===== src/rtl/cute_key_pkg.sv =====
// Shared types and helpers for the key sequencer.
// Holds the FSM state enum, the idle-key fill and the step-advance function.
package cute_key_pkg;

    typedef enum logic {
        ST_IDLE = 1'b0,
        ST_RUN  = 1'b1
    } state_t;

    // Widest step index needed for NSTEPS up to 256.
    localparam int STEP_MAX_W = 8;

    // Fill bit for the default idle key (all zeros).
    localparam bit KEY_IDLE_FILL = 1'b0;

    // Modulo-nsteps increment; also used by lock-insertion models.
    function automatic logic [STEP_MAX_W-1:0] next_step(
        input logic [STEP_MAX_W-1:0] step,
        input int                    nsteps
    );
        if (int'(step) >= nsteps - 1) begin
            return '0;
        end
        return step + 8'd1;
    endfunction

endpackage


===== src/rtl/cute_key_sequencer_if.sv =====
// Configuration bus between the key store and the sequencer.
// master: cfg_we/cfg_addr/cfg_data out, cfg_err in; slave is the mirror.
interface cute_key_sequencer_if #(
    parameter int KEY_BITS = 2,
    parameter int CNT_W    = 1
) ();

    logic                cfg_we;
    logic [CNT_W-1:0]    cfg_addr;
    logic [KEY_BITS-1:0] cfg_data;
    logic                cfg_err;

    modport master (
        output cfg_we,
        output cfg_addr,
        output cfg_data,
        input  cfg_err
    );

    modport slave (
        input  cfg_we,
        input  cfg_addr,
        input  cfg_data,
        output cfg_err
    );

endinterface


===== src/rtl/cute_key_table.sv =====
// NSTEPS x KEY_BITS key register file.
// Ports: clock, clr (sync clear, wins over write), we/waddr/wdata, raddr/rdata (comb).
module cute_key_table #(
    parameter int KEY_BITS = 2,
    parameter int NSTEPS   = 2,
    parameter int CNT_W    = $clog2(NSTEPS)
) (
    input  logic                clock,
    input  logic                clr,
    input  logic                we,
    input  logic [CNT_W-1:0]    waddr,
    input  logic [KEY_BITS-1:0] wdata,
    input  logic [CNT_W-1:0]    raddr,
    output logic [KEY_BITS-1:0] rdata
);

    logic [KEY_BITS-1:0] mem [NSTEPS];

    always_ff @(posedge clock) begin
        if (clr) begin
            for (int i = 0; i < NSTEPS; i++) begin
                mem[i] <= '0;
            end
        end else if (we) begin
            mem[waddr] <= wdata;
        end
    end

    // raddr is the step counter, which never exceeds NSTEPS-1.
    assign rdata = mem[raddr];

endmodule


===== src/rtl/cute_key_sequencer.sv =====
// Drives the per-cycle key of a locked core in lock-step with its count state.
// Ports: clock, reset, cfg (slave bus), start/stop/adv/sync, key_out, step_o, running, wrap.
module cute_key_sequencer
    import cute_key_pkg::*;
#(
    parameter int KEY_BITS = 2,
    parameter int NSTEPS   = 2,
    parameter int CNT_W    = $clog2(NSTEPS),
    parameter logic [KEY_BITS-1:0] KEY_IDLE = {KEY_BITS{KEY_IDLE_FILL}}
) (
    input  logic                clock,
    input  logic                reset,
    cute_key_sequencer_if.slave cfg,
    input  logic                start,
    input  logic                stop,
    input  logic                adv,
    input  logic                sync,
    output logic [KEY_BITS-1:0] key_out,
    output logic [CNT_W-1:0]    step_o,
    output logic                running,
    output logic                wrap
);

    localparam logic [CNT_W-1:0] LAST = CNT_W'(NSTEPS - 1);

    state_t              state_q;
    logic [CNT_W-1:0]    step_q;
    logic [CNT_W-1:0]    step_nxt;
    logic                addr_ok;
    logic                tbl_we;
    logic                err_q;
    logic [KEY_BITS-1:0] tbl_key;

    // Only matters when NSTEPS is not a power of two.
    assign addr_ok = ({1'b0, cfg.cfg_addr} < (CNT_W + 1)'(NSTEPS));

    assign tbl_we = cfg.cfg_we && (state_q == ST_IDLE) && addr_ok;

    assign step_nxt = CNT_W'(next_step(STEP_MAX_W'(step_q), NSTEPS));

    cute_key_table #(
        .KEY_BITS (KEY_BITS),
        .NSTEPS   (NSTEPS),
        .CNT_W    (CNT_W)
    ) u_table (
        .clock (clock),
        .clr   (reset),
        .we    (tbl_we),
        .waddr (cfg.cfg_addr),
        .wdata (cfg.cfg_data),
        .raddr (step_q),
        .rdata (tbl_key)
    );

    always_ff @(posedge clock) begin
        if (reset) begin
            state_q <= ST_IDLE;
            step_q  <= '0;
            err_q   <= 1'b0;
            wrap    <= 1'b0;
        end else begin
            err_q <= cfg.cfg_we && ((state_q == ST_RUN) || !addr_ok);
            wrap  <= 1'b0;
            unique case (state_q)
                ST_IDLE: begin
                    if (start && !stop) begin
                        state_q <= ST_RUN;
                        step_q  <= '0;
                    end
                end
                ST_RUN: begin
                    if (stop) begin
                        state_q <= ST_IDLE;
                        step_q  <= '0;
                    end else if (start || sync) begin
                        step_q <= '0;
                    end else if (adv) begin
                        step_q <= step_nxt;
                        wrap   <= (step_q == LAST);
                    end
                end
                default: begin
                    state_q <= ST_IDLE;
                    step_q  <= '0;
                end
            endcase
        end
    end

    assign cfg.cfg_err = err_q;
    assign running     = (state_q == ST_RUN);
    assign step_o      = step_q;
    assign key_out     = running ? tbl_key : KEY_IDLE;

endmodule


===== src/flat_wrapper.sv =====
// flat-port wrapper written by rule: the top's interface ports become plain ports
module cute_key_sequencer_flat import cute_key_pkg::*;
#(
    parameter int KEY_BITS = 2,
    parameter int NSTEPS   = 2,
    parameter int CNT_W    = $clog2(NSTEPS),
    parameter logic [KEY_BITS-1:0] KEY_IDLE = {KEY_BITS{KEY_IDLE_FILL}}
)
  (clock, reset, start, stop, adv, sync, key_out, step_o, running, wrap, cfg_cfg_we, cfg_cfg_addr, cfg_cfg_data, cfg_cfg_err);
  cute_key_sequencer_if #(.KEY_BITS(KEY_BITS), .CNT_W(CNT_W)) cfg_i ();
  input  logic clock;
  input  logic reset;
  input  logic start;
  input  logic stop;
  input  logic adv;
  input  logic sync;
  output logic [KEY_BITS-1:0] key_out;
  output logic [CNT_W-1:0] step_o;
  output logic running;
  output logic wrap;
  input wire logic [$bits(cfg_i.cfg_we)-1:0] cfg_cfg_we;
  input wire logic [$bits(cfg_i.cfg_addr)-1:0] cfg_cfg_addr;
  input wire logic [$bits(cfg_i.cfg_data)-1:0] cfg_cfg_data;
  output wire logic [$bits(cfg_i.cfg_err)-1:0] cfg_cfg_err;
  assign cfg_i.cfg_we = cfg_cfg_we;
  assign cfg_i.cfg_addr = cfg_cfg_addr;
  assign cfg_i.cfg_data = cfg_cfg_data;
  assign cfg_cfg_err = cfg_i.cfg_err;
  cute_key_sequencer #(.KEY_BITS(KEY_BITS), .NSTEPS(NSTEPS), .CNT_W(CNT_W), .KEY_IDLE(KEY_IDLE)) u_core (.clock(clock), .reset(reset), .cfg(cfg_i), .start(start), .stop(stop), .adv(adv), .sync(sync), .key_out(key_out), .step_o(step_o), .running(running), .wrap(wrap));
endmodule

===== config.mk =====
export PLATFORM = asap7
export DESIGN_NAME = cute_key_sequencer_flat
export DESIGN_NICKNAME = d
export VERILOG_FILES = /design/src/rtl/cute_key_pkg.sv /design/src/rtl/cute_key_sequencer_if.sv /design/src/rtl/cute_key_table.sv /design/src/rtl/cute_key_sequencer.sv /design/src/flat_wrapper.sv
export SDC_FILE = /design/constraint.sdc
export NUM_CORES = 1
export LEC_CHECK = 0
export ABC_AREA = 1
export BUFFER_PORTS_ARGS = -buffer_cell BUFx2_ASAP7_75t_R
export CORE_ASPECT_RATIO = 0.7
export CORE_MARGIN = 1.5
export CORE_UTILIZATION = 30
export CORNER = TC
export DETAILED_ROUTE_END_ITERATION = 16
export PLACE_DENSITY = 0.55
export SLEW_MARGIN = 25
export SYNTH_ARGS = -nofsm -noshare
export SYNTH_HDL_FRONTEND = slang
export SYNTH_SLANG_ARGS = --single-unit

===== constraint.sdc =====
# times in ps, capacitances in fF
create_clock -name clock -period 210 [get_ports clock]
set_input_delay 31.5 -clock clock [delete_from_list [all_inputs] [get_ports clock]]
set_output_delay 31.5 -clock clock [all_outputs]
set_load 2 [all_outputs]

## Word level (Yosys, flattened, before mapping)

Memory sizes are Yosys's and may differ from the RTL's. A register that Yosys moved wholly into a read port is not among the register bits.
Index checks and enable logic that the tools add are counted.

- Bits in registers: 4
- Latch bits: 0
- RAM bits: 4
- Bits in read-only memories: 0
- Word-level logic and storage cells: 41
- Memories: 1

Memories:

| memory | depth | width | read ports | clocked after Yosys merged registers in | write ports | line | source |
|---|---|---|---|---|---|---|---|
| u_core.u_table.mem | 2 | 2 | 1 | 1 | 2 | cute_key_table.sv:17 | `logic [KEY_BITS-1:0] mem [NSTEPS];` |

- Add/subtract/negate cells: 1
- Multiply operators: 0
- Div/mod/pow operators: 0
- Magnitude comparators: 1
- Eq/ne operators: 2
- Shift operators: 0
- Multiplexer cells: 22
- Bitwise operators: 2
- Reductions and logical operators: 8

Operators by type and width:

| kind | count |
|---|---|
| 1-bit 2-to-1 mux | 18 |
| 5-bit OR reduction | 1 |
| 2-bit 2-to-1 mux | 2 |
| 4-bit != test (second input constant) | 1 |
| 1-bit case mux with 2 select lines | 2 |
| 1-bit logical AND | 3 |
| 2-bit != test (second input constant) | 1 |
| 1-bit NOT | 2 |
| 2-bit AND reduction | 1 |
| 2-bit OR reduction | 1 |
| 1-bit adder (second input constant) | 1 |
| 1-bit >= comparator (second input constant) | 1 |
| 1-bit zero test | 1 |
| 1-bit logical OR | 1 |

## Logic depth before layout (Yosys ltp)

Gate-level depths: netlist (run 1).

- Depth in word-level cells: 9
- Gate-level depth with buffers: 6
- Mapped depth without buffers: 5

## Modules after synthesis

Synthesis (run 1) repeated with hierarchy kept, for this count alone.

- Cells, all modules: 58
- Area, all modules: 6.911 µm²

Modules (own cells, without submodules):

| module | times used | cells each | area each (µm²) | seq. area each (µm²) |
|---|---|---|---|---|
| cute_key_table | 1 | 30 | 3.587 | 1.166 |
| cute_key_sequencer | 1 | 28 | 3.324 | 1.166 |

## Least setup slack after synthesis (run 1)

OpenSTA, ideal clock, no wires.

- Kind: flip-flop to flip-flop
- Start: register u_core.state_q, in the netlist u_core.running
- End: register u_core.wrap
- Setup time: 20.5 ps
- Data arrival time: 144.2 ps
- Data required time: 189.5 ps
- Slack: 45.3 ps
- Stages on the path, launching flop included: 5
- Period minus slack after synthesis: 164.7 ps
- Cell sequence: DFFHQNx1 BUFx12f NOR2x1 AND2x2 AND4x2

- Cells in the longest elaborated chain, start to end: 2

Ends and longest elaborated chain:

| item | line | source |
|---|---|---|
| start, declared | cute_key_sequencer.sv:26 | `state_t state_q;` |
| start signal, assigned | cute_key_sequencer.sv:57 | `state_q <= ST_IDLE;` |
| start signal, assigned | cute_key_sequencer.sv:67 | `state_q <= ST_RUN;` |
| start signal, assigned | cute_key_sequencer.sv:73 | `state_q <= ST_IDLE;` |
| 1-bit NOT | n/a |  |
| 5-bit OR reduction (no line) | n/a |  |
| end signal, assigned | cute_key_sequencer.sv:79 | `wrap <= (step_q == LAST);` |
| end, declared | cute_key_sequencer.sv:21 | `output logic wrap` |

Every way passes these cells.
A chain may end at the register's enable or synchronous reset.

## Worst setup path in the final report (run 1)

- Start: register u_core.state_q, in the netlist u_core.running
- End: output key_out[1]

- Cells in the longest elaborated chain, start to end: 1

Ends and longest elaborated chain:

| item | line | source |
|---|---|---|
| 2-bit 2-to-1 mux | cute_key_sequencer.sv:93 | `assign key_out = running ? tbl_key : KEY_IDLE;` |
| end, declared | flat_wrapper.sv:17 | `output logic [KEY_BITS-1:0] key_out;` |

Every way passes these cells.

==> run metrics, run 1 <==
Root Driver BUFx2; post-route insts no fill 104; HPWL after DPL 106 µm; DRT antenna net count 0; hold_buf cts 0; HP Class input pin to flop; Setup-failing EPs final 0; crit path max fanout 3; Antenna diodes 0; Post-Syn Instances 55; RSZ-0062 raised after global routing true; Synthesized Nets 65; synthesized area 7.25 µm²; f_max 4.81 GHz; top sig layer M5; Unique masters post-synth 18; slew of the pin with the lowest slew margin 40.7 ps; H-tree levels 1; GPL Wtd Cong 0.498; DR pass1 iterations 2; critical path required time 179 ps; Chip Height 7.11 µm; Fillers 116; M3 WL post-DR 52 µm; I/O Buffers 15; setup ws final 2.14 ps; Inserted Clock Buffers 3; CP endpoint kind output port; Power Dens Cells 11900 nW/µm²; final hold violation count 0; Final Critical Period 208 ps; Avg WL per Cell 1.18 µm; overall power 114 µW; CP Launch Type flop; max_cap viols 0; DRC 0; M4 WL 12 µm; clock sinks 9; outcome complete, no violations; Vias 493; Max Slew Vio Count 0; Rows 14; syn_area_per_cell 0.132 µm²; final wirelength 123 µm; Yosys warning total 1; die area 63.1 µm²; Clock transition at path regs 19 ps; Worst-Skew Late Latency 39 ps; largest net degree at the start of global routing 6; placed insts 98; crit path DAT 176 ps; kind of critical path flop to output port; Die Width 8.87 µm; layout cell share with drive strength beyond 1 46.1%; Core ar. 22.0 µm²; crit share post-route 99.0%; IO Pins 16; Leak 8.08 nW; GRT overflow 0; first-pass GRT wire length 202 µm; register area share after synthesis 36.2%; initial core utilization 32.9%; Routed M2 length 50 µm; Layout Nets 87; vias in the first global route 514; pre-CTS setup slack 15.2 ps; Initial DRC Count 9; Area Overhead vs Synth 31.8%; maximum vdd drop 4820 µV; FF+latch count, synth 9; GRT Util Overall 2.64%; Via density 4.74; TritonCTS clock tree done; Clock Skew 2.47 ps; clk buf depth 2; Max-slew headroom 87.3%
-- logic make-up after synthesis --
kind of cell    after synthesis  share of synthesized area [%]
compound gates               11                           21.7
flops                         9                           36.2
buf+inv                      16                           14.3
simple gates                 19                           27.8
-- cell usage in the layout, fill, tap and decap left out --
master,Yosys,layout
DFFHQNx2,0,1
INVx8,1,1
NOR2x1,2,2
OA211x2,3,3
AND3x1,2,2
BUFx6f,0,1
NAND2x2,1,1
AO31x2,2,2
OAI21x1,3,3
NOR2x2,2,2
INVx1,13,13
NAND2x1,8,8
INVx2,1,1
AND2x2,1,1
BUFx2,0,17
NAND3x1,2,2
AND4x2,1,1
AOI21x1,1,1
BUFx3,0,4
OAI22x1,2,2
DFFHQNx1,9,8
-- final timing paths --
check,startpoint,to,slack (ps),cells after the start
setup / recovery,u_core.running,key_out[1],2,3
setup reg to reg,u_core.running,u_core.u_table.mem[1][1],11,6
hold reg to reg,u_core.u_table.mem[0][0],u_core.u_table.mem[0][0],53,1
hold / removal,cfg_cfg_data[0],u_core.u_table.mem[0][0],12,3
-- timing repair --
action	4_1_cts	5_1_grt
gates resized for setup	4	0
gates cloned	0	0
setup buffers	2	0
endpoints found under the setup margin	2	2
pin swaps	2	1
-- layer usage --
| metal | vias to the layer above | track usage, % |
|---|---|---|
| M7 | - | 0 |
| M6 | 0 | 0 |
| M5 | 0 | 1.37 |
| M4 | 11 | 2.69 |
| M3 | 23 | 4.31 |
| M2 | 245 | 4.82 |
| M1 | 214 | - |
-- through the flow --
step           utilization, %  cell area (µm²)  setup TNS [ps]  hold slack [ps]
6_report                 43.3             9.55               0             12.1
5_1_grt                  43.3             9.55           -6.06             10.4
4_1_cts                  43.3             9.55               0             11.7
3_5_place_dp             40.7             8.98               0             54.2
3_3_place_gp             40.7             8.98               0             54.5
2_1_floorplan               -             7.25               0             34.5
-- cells in the mapped netlist --
| cell | n | area, µm² |
|---|---|---|
| DFFHQNx1 | 9 | 2.62 |
| AND4x2 | 1 | 0.117 |
| NAND2x2 | 1 | 0.146 |
| NAND3x1 | 2 | 0.321 |
| OAI22x1 | 2 | 0.292 |
| INVx8 | 1 | 0.146 |
| OAI21x1 | 3 | 0.350 |
| NOR2x2 | 2 | 0.292 |
| AOI21x1 | 1 | 0.117 |
| INVx1 | 13 | 0.569 |
| AND3x1 | 2 | 0.175 |
| INVx2 | 1 | 0.0583 |
| OA211x2 | 3 | 0.350 |
| BUFx12f | 1 | 0.262 |
| AO31x2 | 2 | 0.467 |
| NOR2x1 | 2 | 0.175 |
| AND2x2 | 1 | 0.0875 |
| NAND2x1 | 8 | 0.700 |
-- cell type report --
type	instances	area, µm²	share of cell area, %
Tap cell	28	0.816	8.55
Timing Repair Buffer	18	1.44	15.1
Multi-Input combinational cell	30	3.59	37.6
Inverter	15	0.773	8.09
Sequential cell	9	2.64	27.6
Clock buffer	4	0.292	3.05
-- power breakdown --
part | leakage, nW | switching (mW) | total (mW) | internal, mW
combinational | 5.76 | 0.0121 | 0.0214 | 0.00932
sequential | 2.05 | 0.00182 | 0.0554 | 0.0535
clock | 0.273 | 0.0180 | 0.0373 | 0.0192
total | 8.08 | 0.0319 | 0.114 | 0.0821
-- critical path, cell delays in order, from the launching register on --
cell	delay [ps]
DFFHQNx2	72
INVx8	10
OA211x2	36
BUFx6f	19
Note: power is estimated with default switching activity, not from simulation.
==> run 2: changes to the inputs <==
- ABC_AREA: 1 -> default
- CORE_ASPECT_RATIO: 0.7 -> default
- PLACE_DENSITY: 0.55 -> 0.57
==> run 2 against run 1 <==
Compared with the run above: clock power fell by 1%; first-iteration DRC count rose by 44%; register-to-register slack improved by 21 ps; final cell count fell by 7.7%; critical path depth did not move; count of clock-buffer cells in the layout did not move; largest cell class is now flip-flops and latches; sequential share of layout area rose by 4.4 points; fmax rose by 2.2%; synthesized cell count fell by 18%; critical path type unchanged; clock skew fell by 1.1 ps; area after synthesis fell by 21%; global-route usage rose by 0.11 points.
==> run metrics, run 2 <==
Core ar. 17.5 µm² (was 22.0 µm²); FF+latch count, synth 9 (unchanged); reg2reg path depth 4 (was 6); vias in the first global route 433 (was 514); Power Dens Cells 12900 nW/µm² (was 11900 nW/µm²); HPWL after DPL 88.1 µm (was 106 µm); Routed M2 length 38 µm (was 50 µm); register area share after synthesis 45.8% (was 36.2%); commonest non-fill, non-tap cells in the layout 17 x BUFx2, 9 x INVx1, 9 x DFFHQNx1 (was 17 x BUFx2, 13 x INVx1, 8 x NAND2x1, 8 x DFFHQNx1, 4 x BUFx3); largest net degree at the start of global routing 8 (was 6); Vias 452 (was 493); GPL Wtd Cong 0.478 (was 0.498); I/O Buffers 15 (unchanged); Fillers 93 (was 116); area share of the largest cell type after synthesis 45.8% (was 36.2%); final wirelength 107 µm (was 123 µm); kind of critical path flop to output port (unchanged); critical path required time 179 ps (about the same); final hold violation count 0 (unchanged); clk buf depth 2 (unchanged); Clock transition at path regs 18 ps (was 19 ps); first-pass GRT wire length 176 µm (was 202 µm); Area Overhead vs Synth 43.0% (was 31.8%); CP endpoint kind output port (unchanged); Synthesized Nets 55 (was 65); slew of the pin with the lowest slew margin 44.7 ps (was 40.7 ps); IO Pins 16 (unchanged); initial core utilization 32.8% (was 32.9%); layout cell share with drive strength beyond 1 48.5% (was 46.1%); hold_buf cts 0 (unchanged); worst hold path stage count 2 (was 3); crit path max fanout 4 (was 3); Critical Path Max Stage Delay 66 ps (was 72 ps); die area 54.3 µm² (was 63.1 µm²); synth cell count leaders 9 x DFFHQNx1, 9 x INVx1, 7 x OA211x2 (was 13 x INVx1, 9 x DFFHQNx1, 8 x NAND2x1); Via density 4.71 (was 4.74); top cells by area, synth DFFHQNx1 46%, OA211x2 14%, NAND2x1 7.6% (was DFFHQNx1 36%, NAND2x1 9.7%, INVx1 7.8%); HP Class input pin to flop (unchanged); H-tree levels 1 (unchanged); Die Width 7.37 µm (was 8.87 µm); Post-Syn Instances 45 (was 55); Setup-failing EPs final 0 (unchanged); GRT overflow 0 (unchanged); post-synth top area cell DFFHQNx1 (unchanged); Yosys warning total 1 (unchanged); f_max 4.92 GHz (was 4.81 GHz); RSZ-0062 raised after global routing false (was true); Layout Nets 77 (was 87); GRT Util Overall 2.75% (was 2.64%); Levels on crit path 3 (unchanged); DRT antenna net count 0 (unchanged); CP delay by family, top flip-flops (unchanged); Inserted Clock Buffers 3 (unchanged); outcome complete, no violations (unchanged); Root Driver BUFx2 (unchanged); overall power 106 µW (was 114 µW); syn_area_per_cell 0.127 µm² (was 0.132 µm²); Post-synth ARST share 0% (unchanged); Max Slew Vio Count 0 (unchanged); clock sinks 9 (unchanged); TritonCTS clock tree done (unchanged); CP Launch Type flop (unchanged); CP Buf/Inv Count 1 (was 2); Avg WL per Cell 1.11 µm (was 1.18 µm); synthesized area 5.73 µm² (was 7.25 µm²); Chip Height 7.37 µm (was 7.11 µm); DR pass1 iterations 3 (was 2); Leak 6.83 nW (was 8.08 nW); crit path DAT 172 ps (was 176 ps); fin util 46.8% (was 43.3%); Post-synth top flop DFFHQNx1 (unchanged); M3 WL post-DR 50 µm (was 52 µm); Antenna diodes 0 (unchanged); M4 WL 9 µm (was 12 µm); Worst-Skew Late Latency 38 ps (was 39 ps); hold_ws 12.2 ps (was 12.1 ps); critical path cell sequence NAND2x1 > OA211x2 > BUFx3 (was INVx8 > OA211x2 > BUFx6f); Slowest-stage cell, CP DFFHQNx1 (was DFFHQNx2); Final Critical Period 203 ps (was 208 ps); max_cap viols 0 (unchanged); DRC 0 (unchanged); total negative slack 0 ps (unchanged); Rows 15 (was 14); Max-slew headroom 86.0% (was 87.3%); Initial DRC Count 13 (was 9); Unique masters post-synth 13 (was 18); Clock Skew 1.38 ps (was 2.47 ps); maximum vdd drop 2820 µV (was 4820 µV); crit share post-route 96.8% (was 99.0%); commonest non-fill, non-tap cell in the layout BUFx2 (unchanged)
-- run 2: cell count changes after synthesis, sizes merged, moves of 2 or more --
cell	before	now
OAI22	2	0
OR3	0	3
NAND2	9	5
INV	15	11
AO31	2	0
OA211	3	7
OAI21	3	0
-- run 2: timing repair --
item                       in CTS  in global routing
cloned                          0                  0
setup endpoints to repair       2                  2
setup buffers                   2                  0
gates resized for setup         0                  2
-- run 2: per-stage QoR --
step	setup WS, ps	cell area (µm²)	std cells
floorplan	39.3	5.73	45
global placement	26.7	7.70	90
detailed placement	24.3	7.70	90
CTS	3.61	8.16	96
global route	1.22	8.19	96
finish	6.63	8.19	96
-- run 2: path summary, 6_finish.rpt --
path	slack [ps]	startpoint	endpoint
setup / recovery	7	flop	key_out[1]
hold / removal	12	adv	u_core.wrap
hold reg to reg	80	u_core.step_o	u_core.wrap
setup reg to reg	32	u_core.running	u_core.step_o
-- run 2: worst reg2reg max path: cells and delay by family, from the launching register on --
kind	cells	stage delay (ps)
compound gates	1	29
buf+inv	2	39
flops	1	58
simple gates	1	42
-- run 2: layer usage --
metal	vias to the layer above	GRT usage, %	part of all wire (%)
M2	218	4.83	36
M6	0	0	0
M5	0	2.59	8.4
M7	-	0	0
M1	192	-	-
M3	29	4.66	47
M4	13	1.67	8.4
-- run 2: where the power goes --
| group | internal [mW] | switching (mW) | total (mW) |
|---|---|---|---|
| sequential | 0.0532 | 0.00141 | 0.0546 |
| combinational | 0.00761 | 0.00686 | 0.0145 |
| clock | 0.0192 | 0.0175 | 0.0368 |
-- run 2: cell type report --
| cell class | count | area [µm²] | share of cell area [%] |
|---|---|---|---|
| multi-input cells | 25 | 2.60 | 31.7 |
| clock buffers | 4 | 0.292 | 3.56 |
| well taps | 30 | 0.875 | 10.7 |
| repair buffers | 17 | 1.30 | 15.8 |
| flip-flops and latches | 9 | 2.62 | 32.0 |
| inverters | 11 | 0.510 | 6.23 |
-- run 2: logic make-up after synthesis --
family,Yosys count,share of synthesized area (%)
AOI/OAI and AO/OA,9,19.1
buffers and inverters,11,8.91
DFF,9,45.8
and+or+nand+nor,16,26.2
==> run 3: changes to the inputs <==
--- a/config.mk
+++ b/config.mk
@@ -6,4 +6,5 @@
 export NUM_CORES = 1
 export LEC_CHECK = 0
+export ABC_CLOCK_PERIOD_IN_PS = 210
 export BUFFER_PORTS_ARGS = -buffer_cell BUFx2_ASAP7_75t_R
 export CORE_MARGIN = 1.5
@@ -15,3 +16,5 @@
 export SYNTH_ARGS = -nofsm -noshare
 export SYNTH_HDL_FRONTEND = slang
+export SYNTH_HIERARCHICAL = 1
+export SYNTH_MINIMUM_KEEP_SIZE = 0
 export SYNTH_SLANG_ARGS = --single-unit
==> constraint.sdc (replaced) <==
# times in ps, capacitances in fF
create_clock -name clock -period 210 [get_ports clock]
set_input_delay 10.5 -clock clock [delete_from_list [all_inputs] [get_ports clock]]
set_output_delay 10.5 -clock clock [all_outputs]
set_load 2 [all_outputs]
==> run 3 against run 2 <==
Compared with the run above: largest cell class is now multi-input gates; synthesized cell count up 8.9%; clock skew is 0.60 ps higher; count of clock-buffer cells in the layout is 1 lower; highest routed layer unchanged; largest power group unchanged; fmax is 2.0% higher; area after synthesis is 0.77% lower.
==> run metrics, run 3 <==
Antenna diodes 0 (unchanged); Root Driver BUFx2 (unchanged); Sw Pwr 23.7 µW (was 25.8 µW); slew of the pin with the lowest slew margin 34.5 ps (was 44.7 ps); maximum vdd drop 1990 µV (was 2820 µV); commonest non-fill, non-tap cells in the layout 19 x BUFx2, 9 x INVx1, 8 x DFFHQNx1 (was 17 x BUFx2, 9 x INVx1, 9 x DFFHQNx1); Design Area, Final 8.05 µm² (was 8.19 µm²); top cells by area, synth DFFHQNx1 41%, OA211x2 8.2%, INVx1 7.7% (was DFFHQNx1 46%, OA211x2 14%, NAND2x1 7.6%); clock network fraction of total power 32.3% (was 34.7%); Layout Nets 81 (was 77); max_cap viols 0 (unchanged); first-pass GRT wire length 174 µm (was 176 µm); Yosys warning total 34 (was 1); IO Pins 16 (unchanged); I/O Buffers 15 (unchanged); crit path DAT 189 ps (was 172 ps); layout cell share with drive strength beyond 1 49.3% (was 48.5%); Post-synth top flop DFFHQNx1 (unchanged); sw frac 25.3% (was 24.4%); most common cell in the synthesized netlist INVx1; CP Launch Type flop (unchanged); Avg WL per Cell 1.11 µm (about the same); share of power burned in registers 52.1% (was 51.6%); Area Overhead vs Synth 41.5% (was 43.0%); initial core utilization 32.5% (was 32.8%); Max Slew Vio Count 0 (unchanged); overall power 93.5 µW (was 106 µW); Initial DRC Count 7 (was 13); synthesized area 5.69 µm² (was 5.73 µm²); Worst-Skew Late Latency 38 ps (about the same); Slowest-stage cell, CP DFFHQNx1 (unchanged); GPL Wtd Cong 0.488 (was 0.478); hold_ws 4.34 ps (was 12.2 ps); Synthesized Nets 59 (was 55); critical path required time 200 ps (was 179 ps); commonest non-fill, non-tap cell in the layout BUFx2 (unchanged); Vias 450 (was 452); critical path cell sequence INVx2 > NAND2x1 > OA21x2 > AND2x2 > BUFx2 (was NAND2x1 > OA211x2 > BUFx3); Pint 69.8 µW (was 80.1 µW); RSZ-0062 raised after global routing false (unchanged); area share of the largest cell type after synthesis 41.0% (was 45.8%); GRT overflow 0 (unchanged); die area 54.1 µm² (was 54.3 µm²); vias in the first global route 460 (was 433); setup ws final 10.5 ps (was 6.63 ps); DR pass1 iterations 3 (unchanged); pre-CTS setup slack 38.8 ps (was 24.3 ps); HP Class input pin to flop (unchanged); total negative slack 0 ps (unchanged); DRT antenna net count 0 (unchanged); Die Width 7.35 µm (was 7.37 µm); Unique masters post-synth 15 (was 13); Reg with most FFs u_core/u_table/mem; clk buf depth 2 (unchanged); GRT Util Overall 2.78% (was 2.75%); Final Critical Period 199 ps (was 203 ps); Setup-failing EPs final 0 (unchanged); post-synth top area cell DFFHQNx1 (unchanged); Clock transition at path regs 16 ps (was 18 ps); clock sinks 8 (was 9); Comb power frac 15.6% (was 13.7%); H-tree levels 1 (unchanged); CP endpoint kind output port (unchanged); Largest register FFs 4; synth cell count leaders 10 x INVx1, 8 x DFFHQNx1, 4 x NAND2x1, 4 x NOR2x1, 4 x OA211x2 (was 9 x DFFHQNx1, 9 x INVx1, 7 x OA211x2); outcome complete, no violations (unchanged); Post-Syn Instances 49 (was 45); placed insts 95 (was 90); syn_area_per_cell 0.116 µm² (was 0.127 µm²); Rows 15 (unchanged); f_max 5.01 GHz (was 4.92 GHz); FF+latch count, synth 8 (was 9); Max-slew headroom 89.2% (was 86.0%); Core ar. 17.5 µm² (unchanged); Via density 4.55 (was 4.71); crit share post-route 95.0% (was 96.8%); placed cell areas 7.74 µm² (was 7.70 µm²); Post-synth ARST share 0% (unchanged); register area share after synthesis 41.0% (was 45.8%); Leak 6.86 nW (was 6.83 nW); DRC 0 (unchanged); Clock Skew 1.98 ps (was 1.38 ps); post-route insts no fill 99 (was 96); fin util 46.0% (was 46.8%); crit path max fanout 5 (was 4); largest net degree at the start of global routing 7 (was 8); final wirelength 110 µm (was 107 µm); HPWL after DPL 95.7 µm (was 88.1 µm); kind of critical path flop to output port (unchanged); final hold violation count 0 (unchanged); Chip Height 7.35 µm (was 7.37 µm); Inserted Clock Buffers 3 (unchanged); Power Dens Cells 11600 nW/µm² (was 12900 nW/µm²); TritonCTS clock tree done (unchanged); Critical Path Max Stage Delay 59 ps (was 66 ps)
## run 3: changes by cell type in the layout (fill, tap and decap cells not counted), moves of 2 or more
cell / delta
AND2x2: +3
BUFx3: -3
OA211x2: -3
BUFx2: +2
INVx2: +2
OA21x2: +2
## run 3: final cells by class
| class | count | area (µm²) |
|---|---|---|
| repair buffers | 17 | 1.25 |
| clock buffers | 3 | 0.219 |
| flip-flops and latches | 8 | 2.33 |
| well taps | 30 | 0.875 |
| fillers | 121 | 9.45 |
| inverters | 13 | 0.627 |
| multi-input cells | 28 | 2.74 |
## run 3: worst paths after layout
| check | slack (ps) | depth (start not counted) | from | endpoint |
|---|---|---|---|---|
| max | 11 | 5 | u_core/step_o | key_out[0] |
| min reg2reg | 75 | 2 | u_core/running | u_core/cfg.cfg_err |
| min | 4 | 3 | reset | u_core/wrap |
| max reg2reg | 38 | 4 | u_core/running | u_core/u_table/mem[0][0] |
## run 3: critical path: cells and delay by family, from the launching register on
kind,cells,cell delay (ps)
AOI/OAI and AO/OA,1,23
and+or+nand+nor,2,32
buffers and inverters,2,37
DFF,1,59
## run 3: repair_timing
item	4_1_cts	5_1_grt
setup buffers	0	0
hold buffers	1	0
endpoints found under the setup margin	0	2
endpoints found under the hold margin	1	0
resized for setup	0	1
## run 3: cell families after synthesis
logic type,count (synthesis),share of synthesized area [%]
AND/OR/NAND/NOR,19,30.3
buffers and inverters,13,10.8
AO/OA/AOI/OAI,9,17.9
flip-flops,8,41.0
## run 3: power by group through the flow
stage	Sequential [mW]	Clock (mW)	Combinational (mW)
floorplan	0.0500	0	0.00859
finish	0.0487	0.0302	0.0145
detailed placement	0.0501	0	0.0144
CTS	0.0487	0.0308	0.0147
global placement	0.0501	0	0.0143
global route	0.0487	0.0325	0.0154
## run 3: routing by layer
| layer | track usage (%) | part of all wire, % | routed length [µm] | vias up |
|---|---|---|---|---|
| M7 | 0 | 0 | 0 | - |
| M6 | 0 | 0 | 0 | 0 |
| M5 | 3.68 | 15 | 16 | 0 |
| M4 | 0.482 | 5.5 | 6 | 14 |
| M3 | 4.88 | 42 | 46 | 23 |
| M2 | 4.85 | 36 | 40 | 213 |
| M1 | - | - | - | 200 |
